==> src/rtl/piso_pkg.sv <==
// Package: piso_pkg
// Shared constants and state encoding for the parallel-in/serial-out stage
// and its 16:1 select mux.
//
// Configuration macro: PISO_PARITY_EN adds the PAR state, in which an even
// parity bit is appended after the 16 data bits.
package piso_pkg;

   localparam int WIDTH = 16;
   localparam int SEL_W = 4;

   localparam logic [SEL_W-1:0] SEL_FIRST = '0;
   localparam logic [SEL_W-1:0] SEL_LAST  = SEL_W'(WIDTH - 1);
   localparam logic [SEL_W-1:0] SEL_STEP  = SEL_W'(1);

   typedef enum logic [1:0] {
      IDLE  = 2'b00,
      SHIFT = 2'b01
`ifdef PISO_PARITY_EN
      ,
      PAR   = 2'b10
`endif
   } state_t;

endpackage

==> src/rtl/mux16to1.sv <==
// Module: mux16to1
// 16:1 select mux that picks one bit of a word.
//
// Ports:
//   in   [0:15]  word to select from; index 0 is chosen by sel=0
//   sel  [0:3]   select value; sel[0] is the MSB
//   out          the selected bit, in[sel]
module mux16to1
   import piso_pkg::*;
(
   input  logic [0:WIDTH-1] in,
   input  logic [0:SEL_W-1] sel,
   output logic             out
);

   assign out = in[sel];

endmodule

==> src/rtl/piso_serializer.sv <==
// Module: piso_serializer
// Parallel-in/serial-out stage. A 16-bit word is accepted over a
// valid/ready handshake, then streamed one bit per downstream handshake by
// stepping the select of a 16:1 mux from 0 to 15. Bit 0 goes out first.
// One idle cycle separates consecutive frames.
//
// Configuration macro: PISO_PARITY_EN
//   defined   - even parity of the word is captured with it and sent as a
//               17th bit (PAR state); ser_last marks the parity bit.
//   undefined - 16-bit frames; ser_last marks bit 15.
//
// Ports:
//   clk        clock, all state updates on posedge
//   rst_n      asynchronous active-low reset
//   in_data    [0:15] parallel word, bit 0 sent first
//   in_valid   producer has a word
//   in_ready   stage can accept a word (only while idle)
//   ser_out    current serial bit
//   ser_valid  ser_out is valid
//   ser_ready  consumer takes ser_out this cycle
//   sel        [0:3] current mux select, sel[0] is the MSB
//   ser_last   current bit is the final bit of the frame
module piso_serializer
   import piso_pkg::*;
(
   input  logic             clk,
   input  logic             rst_n,
   input  logic [0:WIDTH-1] in_data,
   input  logic             in_valid,
   output logic             in_ready,
   output logic             ser_out,
   output logic             ser_valid,
   input  logic             ser_ready,
   output logic [0:SEL_W-1] sel,
   output logic             ser_last
);

   state_t           state_q, state_d;
   logic [0:SEL_W-1] sel_q, sel_d;
   logic [0:WIDTH-1] word_q, word_d;
   logic             muxBit;

`ifdef PISO_PARITY_EN
   logic             parity_q, parity_d;
`endif

   mux16to1 u_mux (
      .in  (word_q),
      .sel (sel_q),
      .out (muxBit)
   );

   always_ff @(posedge clk or negedge rst_n) begin
      if (!rst_n) begin
         state_q  <= IDLE;
         sel_q    <= SEL_FIRST;
         word_q   <= '0;
`ifdef PISO_PARITY_EN
         parity_q <= 1'b0;
`endif
      end else begin
         state_q  <= state_d;
         sel_q    <= sel_d;
         word_q   <= word_d;
`ifdef PISO_PARITY_EN
         parity_q <= parity_d;
`endif
      end
   end

   // Outputs are decoded from the state register alone, so an asynchronous
   // reset returns them to their idle values without waiting for a clock.
   // The word register only loads while idle, which makes in_data changes
   // during a frame invisible.
   always_comb begin
      state_d   = state_q;
      sel_d     = sel_q;
      word_d    = word_q;
`ifdef PISO_PARITY_EN
      parity_d  = parity_q;
`endif
      in_ready  = 1'b0;
      ser_valid = 1'b0;
      ser_out   = 1'b0;
      ser_last  = 1'b0;

      case (state_q)
         IDLE: begin
            in_ready = 1'b1;
            if (in_valid) begin
               word_d   = in_data;
               sel_d    = SEL_FIRST;
`ifdef PISO_PARITY_EN
               parity_d = ^in_data;
`endif
               state_d  = SHIFT;
            end
         end

         SHIFT: begin
            ser_valid = 1'b1;
            ser_out   = muxBit;
`ifndef PISO_PARITY_EN
            ser_last  = (sel_q == SEL_LAST);
`endif
            if (ser_ready) begin
               if (sel_q != SEL_LAST) begin
                  sel_d = sel_q + SEL_STEP;
               end else begin
`ifdef PISO_PARITY_EN
                  // sel stays at 15 while the parity bit is presented
                  state_d = PAR;
`else
                  state_d = IDLE;
                  sel_d   = SEL_FIRST;
`endif
               end
            end
         end

`ifdef PISO_PARITY_EN
         PAR: begin
            ser_valid = 1'b1;
            ser_out   = parity_q;
            ser_last  = 1'b1;
            if (ser_ready) begin
               state_d = IDLE;
               sel_d   = SEL_FIRST;
            end
         end
`endif

         default: begin
            state_d = IDLE;
            sel_d   = SEL_FIRST;
         end
      endcase
   end

   assign sel = sel_q;

endmodule

==> config.mk <==
export PLATFORM = asap7
export DESIGN_NAME = piso_serializer
export DESIGN_NICKNAME = d
export VERILOG_FILES = /design/src/rtl/piso_pkg.sv /design/src/rtl/mux16to1.sv /design/src/rtl/piso_serializer.sv
export SDC_FILE = /design/constraint.sdc
export NUM_CORES = 1
export LEC_CHECK = 0
export BUFFER_PORTS_ARGS = -buffer_cell BUFx2_ASAP7_75t_R
export CORE_MARGIN = 1
export CORE_UTILIZATION = 50
export CORNER = WC
export DETAILED_ROUTE_END_ITERATION = 10
export GPL_TIMING_DRIVEN = 1
export PLACE_DENSITY = 0.77
export SLEW_MARGIN = 40
export SYNTH_ARGS = -nofsm -noshare
export SYNTH_HDL_FRONTEND = slang
export SYNTH_SLANG_ARGS = --single-unit
==> constraint.sdc <==
# times in ps, capacitances in fF
create_clock -name clk -period 990 [get_ports clk]
set_input_delay 99 -clock clk [delete_from_list [all_inputs] [get_ports clk]]
set_output_delay 99 -clock clk [all_outputs]
set_load 3 [all_outputs]
==> results of run 1 <==
## cells in the mapped netlist, types with 3 or more instances
cell type,instances
DFFASRHQNx1,21
AO221x1,4
NOR2x1,16
BUFx6f,3
AND2x2,12
AO21x1,26
INVx1,6
BUFx2,6
## sequential cells by signal, indices dropped and copies added, names as in the netlist
| signal | cells |
|---|---|
| word_q | 16 |
| sel | 4 |
| state_q | 1 |
## routing by layer
metal  GRT usage  routed length (µm)  vias to the layer above
M4        0.0266                  27                       21
M1             -                   -                      440
M2         0.133                 104                      594
M5        0.0336                  17                        0
M3         0.118                 136                       72
M7             0                   0                        -
M6             0                   0                        0
## worst max path at each step
stage	startpoint	endpoint	slack, ps	cells after the start
after floorplan	sel[3]$_DFFE_PN0P_	ser_out	565	6
after global placement	sel[3]$_DFFE_PN0P_	ser_out	501	6
after detailed placement	sel[3]$_DFFE_PN0P_	ser_out	490	6
after CTS	sel[3]$_DFFE_PN0P_	ser_out	402	6
after global routing	sel[3]$_DFFE_PN0P_	ser_out	383	6
final	sel[3]$_DFFE_PN0P_	ser_out	406	6
## cells by family after synthesis
family | Yosys count
AOI/OAI and AO/OA | 35
xor gates and xnor gates | 2
buffers and inverters | 17
DFF | 21
other | 1
and+or+nand+nor | 37
## power breakdown
part | internal (W) | switching [W] | leakage, nW
Clock | 0.00000321 | 0.00000573 | 3.77
Sequential | 0.0000352 | 0.0000102 | 52.7
Combinational | 0.0000308 | 0.0000225 | 122
## per-stage QoR
stage | area [µm²] | setup WS [ps]
after CTS | 20.1 | 402
final | 20.1 | 406
after floorplan | 17.3 | 565
after detailed placement | 19.8 | 490
after global placement | 19.6 | 501
after global routing | 20.1 | 383
## layout make-up
cell class	instances	area, µm²	share of cell area
sequential	21	7.96	0.395
clock buffer	4	0.292	0.0145
tap	40	1.17	0.0579
multi-input combinational	74	7.16	0.356
tie	21	0.919	0.0456
timing repair buffer	29	2.26	0.112
inverter	8	0.379	0.0188
## worst max-delay path, stage by stage, from the launching register on
cell and delay (ps):
DFFASRHQNx1 152, INVx2 61, AO21x1 46, AO221x1 46, AO221x1 50, AOI21x1 17
BUFx2 43
==> impl_metrics.tcl, run 1 <==
set metrics [dict create \
    grtUsageTotal 0.0627 \
    slew_headroom 0.556 \
    cp-start-kind "flip-flop" \
    layoutNonFillerInstCount 197 \
    tightest_slew_ps 142 \
    cts_sinks 21 \
    yosys_warnings 1 \
    syn_inst 113 \
    row_count 20 \
    fin_crit_sh 0.590 \
    fin_skew_ps 5.90 \
    most-common-layout-cells "BUFx2 (31), AO21x1 (26), DFFASRHQNx1 (21), TIEHIx1 (21), NOR2x1 (16)" \
    worstPathRequired_ps 891 \
    ys_types 22 \
    cp_max_fo 12 \
    cts_tree "done" \
    hp-class "primary input to async pin" \
    die-area_um2 59.8 \
    timing.rr.end "word_q[12]$_DFFE_PN0P_" \
    start_util 0.536 \
    synth-adder-area-share 0 \
    synth_comb_area_leader "compound AO/OA/AOI/OAI gates" \
    power-per-cell-area_nw_per_um2 5360 \
    syn_area_um2 16.4 \
    worst_ep_arrival_time_ps 485 \
    postSynth.asyncResetShare 1.00 \
    critPathKind "flip-flop to output port" \
    grt_setup_unrepaired "false" \
    ys.flop_type "DFFASRHQNx1" \
    finalHoldWorstSlack_ps 39.2 \
    hold_viol 0 \
    finalCriticalPeriod_ps 584 \
    ys_seq_elements 21 \
    status "finished, final reports clean" \
    ys_seq_area_frac 0.485 \
    nNetsFinal 178 \
    hold_buffers 0 \
    root_buffer "BUFx2" \
    grt_pass1_vias 1067 \
    cts_setup_buffers 0 \
    clk_latency_ps 69 \
    diodes 0 \
    grt_pass1_wl_um 470 \
    final_common_cell "BUFx2" \
    final_core_util 0.658 \
    setup_violations 0 \
    cts-htree-levels 1 \
    routedWlPerCell_um 1.45 \
    clk_pin_slew_ps 53 \
    ant_nets 0 \
    drc 0 \
    r2r_start "state_q[0]$_DFFE_PN0P_" \
    die_w_um 7.73 \
    core_area_um2 30.6 \
    finalPower_w 0.000108 \
    grt_start_max_net_pins 22 \
    num_vias 1127 \
    post_cts_resized 0 \
    first_iter_violations 76 \
    setup.worst_path.end_class "output port" \
    num-fill-cells 172 \
    die_y_um 7.73 \
    design.portCount 28 \
    routed_wl_um 286 \
    r2r_slack_ps 605 \
    synth_xor_area_frac 0.0204 \
    yosysTopAreaCell "DFFASRHQNx1" \
    cts_buffers 3 \
    cts_max_path_buffers 2 \
    routabilityCongestion 0.480 \
    netlist_top_cells_area "DFFASRHQNx1 (48%), AO21x1 (14%), NOR2x1 (8.5%), AND2x2 (6.4%), AO221x1 (3.6%)" \
    yosysTopAreaCellShare 0.485 \
    synth_compound_area_frac 0.210 \
    ir_drop_mv 2.84 \
    place_inst 193 \
    drt_pass1_iterations 2 \
    dpl.hpwl_um 226 \
    max_freq_ghz 1.71 \
    port_buffers 27 \
    synthToLayoutAreaGrowth_pct 22.6 \
    slew_viol_final 0 \
    drv_cap 0 \
    yosys.area_share.simple 0.205 \
    gr-total-overflow 0 \
    avgSynthCellArea_um2 0.145 \
    rr_worst_depth 5 \
    cellLeakagePower_nw 179 \
    tns_ps 0 \
    final_layout_size_suffix_gt1_frac 0.331 \
    via_per_inst 5.72 \
]
Note: power is estimated with default switching activity, not from simulation.
==> run 2, diff against run 1 <==
==> constraint.sdc (replaced) <==
# times in ps, capacitances in fF
create_clock -name clk -period 565 [get_ports clk]
set_input_delay 56.5 -clock clk [delete_from_list [all_inputs] [get_ports clk]]
set_output_delay 56.5 -clock clk [all_outputs]
set_load 3 [all_outputs]
==> run 2 against run 1 <==
Effect of this change:
- clock power up 130%
- hold slack worse by 34 ps
- setup slack worse by 370 ps
- cell count up 2.5%
- critical endpoint unchanged
==> impl_metrics.tcl, run 2 (synthesized netlist as in run 1, its figures left out) <==
set metrics [dict create \
    status "finished, final reports clean" \
    cellLeakagePower_nw 189 \
    num-fill-cells 167 \
    final_layout_size_suffix_gt1_frac 0.352 \
    grt_setup_unrepaired "false" \
    fin_area_um2 20.7 \
    ant_nets 0 \
    cts_max_path_buffers 2 \
    dpl.hpwl_um 227 \
    clk_pin_slew_ps 57 \
    critPathMaxStageDelay_ps 133 \
    finalCriticalPeriod_ps 528 \
    die_w_um 7.73 \
    cts_buffers 3 \
    ir_drop_mv 5.35 \
    worst_path_most_repeated_cell "AO221x1" \
    via_per_inst 5.71 \
    setup_violations 0 \
    cp_max_fo 6 \
    start_util 0.536 \
    post_cts_resized 0 \
    slew_viol_final 0 \
    routed_wl_um 300 \
    core_area_um2 30.6 \
    die-area_um2 59.8 \
    design.portCount 28 \
    nNetsFinal 183 \
    wl_m3_um 147 \
    setup.worst_path.end_class "output port" \
    most-common-layout-cells "BUFx2 (34), AO21x1 (26), DFFASRHQNx1 (21), TIEHIx1 (21), NOR2x1 (16)" \
    gr-total-overflow 0 \
    path_buf_inv 2 \
    power-per-cell-area_nw_per_um2 9570 \
    diodes 0 \
    regMostFlops "word_q" \
    dpl_worst_slack_ps 107 \
    worstPathRequired_ps 508 \
    tns_ps 0 \
    grt_start_max_net_pins 22 \
    hp-class "primary input to flip-flop" \
    postPlaceCellArea_um2 19.8 \
    drt_pass1_iterations 2 \
    root_buffer "BUFx2" \
    largest_register_ffs 16 \
    fin_skew_ps 7.06 \
    tightest_slew_ps 144 \
    routabilityCongestion 0.480 \
    drc 0 \
    final_common_cell "BUFx2" \
    cts_tree "done" \
    grt_pass1_vias 1088 \
    clk_latency_ps 70 \
    fin_crit_sh 0.935 \
    final_core_util 0.676 \
    hold_viol 0 \
    critPathKind "flip-flop to output port" \
    cts_sinks 21 \
    grt_pass1_wl_um 486 \
    cp-start-kind "flip-flop" \
    fin_ws_ps 36.8 \
    slew_headroom 0.551 \
    path_cells "BUFx6f, AND2x4, AO21x1, AO221x1, AO221x1, AOI21x1, BUFx2" \
    row_count 20 \
    worst_ep_arrival_time_ps 472 \
    multi_input_area_um2 7.16 \
    max_freq_ghz 1.89 \
    cp_top_family "compound AO/OA/AOI/OAI gates" \
    synthToLayoutAreaGrowth_pct 26.1 \
    routedWlPerCell_um 1.49 \
    finalHoldWorstSlack_ps 5.64 \
    die_y_um 7.73 \
    grtUsageTotal 0.0641 \
    cts-htree-levels 1 \
    num_vias 1153 \
    port_buffers 27 \
    drt-m2-wl_um 109 \
    layout.area.seq_um2 7.96 \
    first_iter_violations 63 \
    crit_path_top_delay_cell "DFFASRHQNx1" \
    wl_m4_um 27 \
    drv_cap 0 \
]
## run 2: cell types whose count changed in the layout (fill, tap and decap cells not counted)
cell,before,now
BUFx2,31,34
BUFx6f,2,3
BUFx10,0,1
## run 2: final timing paths
check                                  startpoint                      to  slack (ps)  cells past startpoint
min in group asynchronous                   rst_n  word_q[15]$_DFFE_PN0P_          17                      2
max reg2reg                state_q[0]$_DFFE_PN0P_  word_q[12]$_DFFE_PN0P_         176                      5
min reg2reg                word_q[10]$_DFFE_PN0P_  word_q[10]$_DFFE_PN0P_         111                      2
max in group asynchronous                   rst_n   word_q[4]$_DFFE_PN0P_         505                      2
max                            sel[3]$_DFFE_PN0P_                 ser_out          37                      7
min                                    in_data[6]   word_q[6]$_DFFE_PN0P_           6                      2
## run 2: per-stage QoR
| stage | instances | power, W |
|---|---|---|
| after floorplan | 133 | 0.000164 |
| after global placement | 191 | 0.000172 |
| after detailed placement | 193 | 0.000175 |
| after CTS | 199 | 0.000195 |
| after global routing | 202 | 0.000205 |
| final | 202 | 0.000198 |
## run 2: worst register-to-register path: cells and delay by family, from the launching register on
family                 cells  stage delay [ps]
and+or+nand+nor            2               99
buffers and inverters      2               86
AOI/OAI and AO/OA          1               26
DFF                        1              152
## run 2: timing repair
| item | CTS | global route |
|---|---|---|
| setup endpoints to repair | 0 | 1 |
| setup buffers | 0 | 2 |
| hold buffers | 2 | 1 |
| hold endpoints to repair | 22 | 1 |
## run 2: layer usage
layer,part of all wire,GRT usage,up-vias
M1,-,-,450
M2,0.36,0.137,603
M3,0.49,0.124,79
M4,0.090,0.0238,21
M5,0.053,0.0308,0
M6,0,0,0
M7,0,0,-
## run 2: cell type report
class,count,area share
sequential,21,0.385
multi-input combinational,74,0.346
timing repair buffer,34,0.130
tap,40,0.0563
tie,21,0.0444
clock buffer,4,0.0204
inverter,8,0.0183
## run 2: power breakdown
part / internal, W / switching [W] / total, W
Clock: 0.0000101 / 0.0000106 / 0.0000207
Sequential: 0.0000618 / 0.0000169 / 0.0000787
Combinational: 0.0000566 / 0.0000421 / 0.0000988
==> run 3, diff against run 2 <==
--- a/config.mk
+++ b/config.mk
@@ -6,12 +6,14 @@
 export NUM_CORES = 1
 export LEC_CHECK = 0
 export BUFFER_PORTS_ARGS = -buffer_cell BUFx2_ASAP7_75t_R
+export CELL_PAD_IN_SITES_DETAIL_PLACEMENT = 1
+export CELL_PAD_IN_SITES_GLOBAL_PLACEMENT = 1
 export CORE_MARGIN = 1
-export CORE_UTILIZATION = 50
+export CORE_UTILIZATION = 43
 export CORNER = WC
 export DETAILED_ROUTE_END_ITERATION = 10
 export GPL_TIMING_DRIVEN = 1
-export PLACE_DENSITY = 0.77
+export PLACE_DENSITY = 0.82
 export SLEW_MARGIN = 40
 export SYNTH_ARGS = -nofsm -noshare
 export SYNTH_HDL_FRONTEND = slang
==> run 3 against run 2 <==
Effect of this change:
- cell count is 3.5% higher
- utilization down 9.5 points
- die area up 12%
- power is 1.3% higher
- clock skew increased by 0.089 ps
- critical path depth is the same
- cell area is 1.7% higher
- fmax grew 0.22%
- global-route usage fell by 0.055 points
- highest routed layer unchanged
==> impl_metrics.tcl, run 3 (synthesized netlist as in run 1, its figures left out) <==
set metrics [dict create \
    cts_max_path_buffers 2 \
    timing.rr.end "word_q[11]$_DFFE_PN0P_" \
    clk_pin_slew_ps 59 \
    largest_register_ffs 16 \
    path_cells "BUFx2, AND2x4, AO21x1, AO221x1, AO221x1, AOI21x1, BUFx2" \
    rr_worst_depth 5 \
    clk_latency_ps 69 \
    wl_m4_um 20 \
    port_buffers 27 \
    routed_wl_um 338 \
    power-per-cell-area_nw_per_um2 9540 \
    drv_cap 0 \
    routabilityCongestion 0.493 \
    via_per_inst 5.71 \
    post_cts_resized 0 \
    tns_ps 0 \
    crit_path_end "ser_out" \
    cts_buffers 3 \
    r2r_start "state_q[0]$_DFFE_PN0P_" \
    first_iter_violations 39 \
    crit_start "sel[3]$_DFFE_PN0P_" \
    cts_tree "done" \
    routedWlPerCell_um 1.62 \
    start_util 0.453 \
    grt_pass1_vias 1173 \
    setup.worst_path.end_class "output port" \
    worstPathRequired_ps 508 \
    drt_pass1_iterations 3 \
    final_common_cell "BUFx2" \
    row_count 22 \
    die_w_um 8.18 \
    nNetsFinal 186 \
    crit_path_top_delay_cell "DFFASRHQNx1" \
    tightest_slew_ps 143 \
    fin_crit_sh 0.933 \
    synthToLayoutAreaGrowth_pct 28.2 \
    cp_max_fo 5 \
    drc 0 \
    drt-m2-wl_um 133 \
    fin_skew_ps 7.15 \
    setup_violations 0 \
    path_buf_inv 2 \
    wl_m3_um 169 \
    slew_headroom 0.552 \
    hold_viol 0 \
    ant_nets 0 \
    die-area_um2 66.9 \
    ir_drop_mv 2.41 \
    cts_sinks 21 \
    slew_viol_final 0 \
    grt_setup_unrepaired "false" \
    r2r_slack_ps 181 \
    final_layout_size_suffix_gt1_frac 0.364 \
    gr-total-overflow 0 \
    most-common-layout-cells "BUFx2 (36), AO21x1 (26), DFFASRHQNx1 (21), TIEHIx1 (21), NOR2x1 (16)" \
    core_area_um2 36.2 \
    dpl.hpwl_um 255 \
    cellLeakagePower_nw 192 \
    diodes 0 \
    grt_start_max_net_pins 22 \
    worst-path-stages 7 \
    hp-class "primary input to flip-flop" \
    root_buffer "BUFx2" \
    route.top_layer_used "M5" \
    die_y_um 8.18 \
    grt_pass1_wl_um 543 \
    regMostFlops "word_q" \
    cp_top_family "compound AO/OA/AOI/OAI gates" \
    finalHoldWorstSlack_ps 5.43 \
    cts-htree-levels 1 \
    grtUsageTotal 0.0635 \
    cp-start-kind "flip-flop" \
    critPathMaxStageDelay_ps 133 \
    worst_ep_arrival_time_ps 471 \
    status "finished, final reports clean" \
    design.portCount 28 \
    num_vias 1194 \
    critPathKind "flip-flop to output port" \
    finalCriticalPeriod_ps 527 \
    max_freq_ghz 1.90 \
]
run 3: repair_timing:
| item | in CTS | in global routing |
|---|---|---|
| setup buffers | 0 | 3 |
| hold buffers | 1 | 4 |
| endpoints found under the hold margin | 21 | 4 |
| setup endpoints to repair | 0 | 1 |
run 3: area by class of cell:
class / count / area [µm²]
fillers: 286 / 15.2
multi-input cells: 74 / 7.16
repair buffers: 37 / 2.93
clock buffers: 4 / 0.423
well taps: 44 / 1.28
inverters: 8 / 0.379
tie cells: 21 / 0.919
flip-flops and latches: 21 / 7.96
run 3: worst reg2reg max path, stage delays in order, from the launching register on:
cell	delay (ps)
DFFASRHQNx1	150
AND2x2	81
BUFx6f	47
BUFx6f	40
NOR2x1	18
AO21x1	26
run 3: routing by layer:
metal | vias up | GRT usage
M1 | 456 | -
M2 | 654 | 0.139
M3 | 66 | 0.126
M4 | 18 | 0.0235
M5 | 0 | 0.0234
M6 | 0 | 0
M7 | - | 0
run 3: worst min-delay path by stage:
stage / start / end / cells past startpoint
2_1_floorplan: rst_n / sel[0]$_DFFE_PN0P_ / 0
3_3_place_gp: ser_ready / state_q[0]$_DFFE_PN0P_ / 2
3_5_place_dp: rst_n / sel[1]$_DFFE_PN0P_ / 1
4_1_cts: ser_ready / state_q[0]$_DFFE_PN0P_ / 2
5_1_grt: in_data[10] / word_q[10]$_DFFE_PN0P_ / 2
6_report: in_data[1] / word_q[1]$_DFFE_PN0P_ / 2
run 3: report_power, final:
| part | total (W) | internal (W) | switching, W |
|---|---|---|---|
| sequential | 0.0000786 | 0.0000618 | 0.0000168 |
| clock | 0.0000208 | 0.0000101 | 0.0000107 |
| combinational | 0.000101 | 0.0000578 | 0.0000435 |
| total | 0.000201 | 0.000130 | 0.0000710 |
run 3: metrics by stage:
step                std cells  setup slack [ps]  power (W)   util  area (µm²)
global placement          195               119   0.000173  0.543        19.7
global route              209              21.1   0.000209  0.581        21.1
finish                    209              37.9   0.000201  0.581        21.1
CTS                       202              13.3   0.000197  0.564        20.5
floorplan                 133               182   0.000164      -        17.3
detailed placement        197               103   0.000176  0.551        20.0
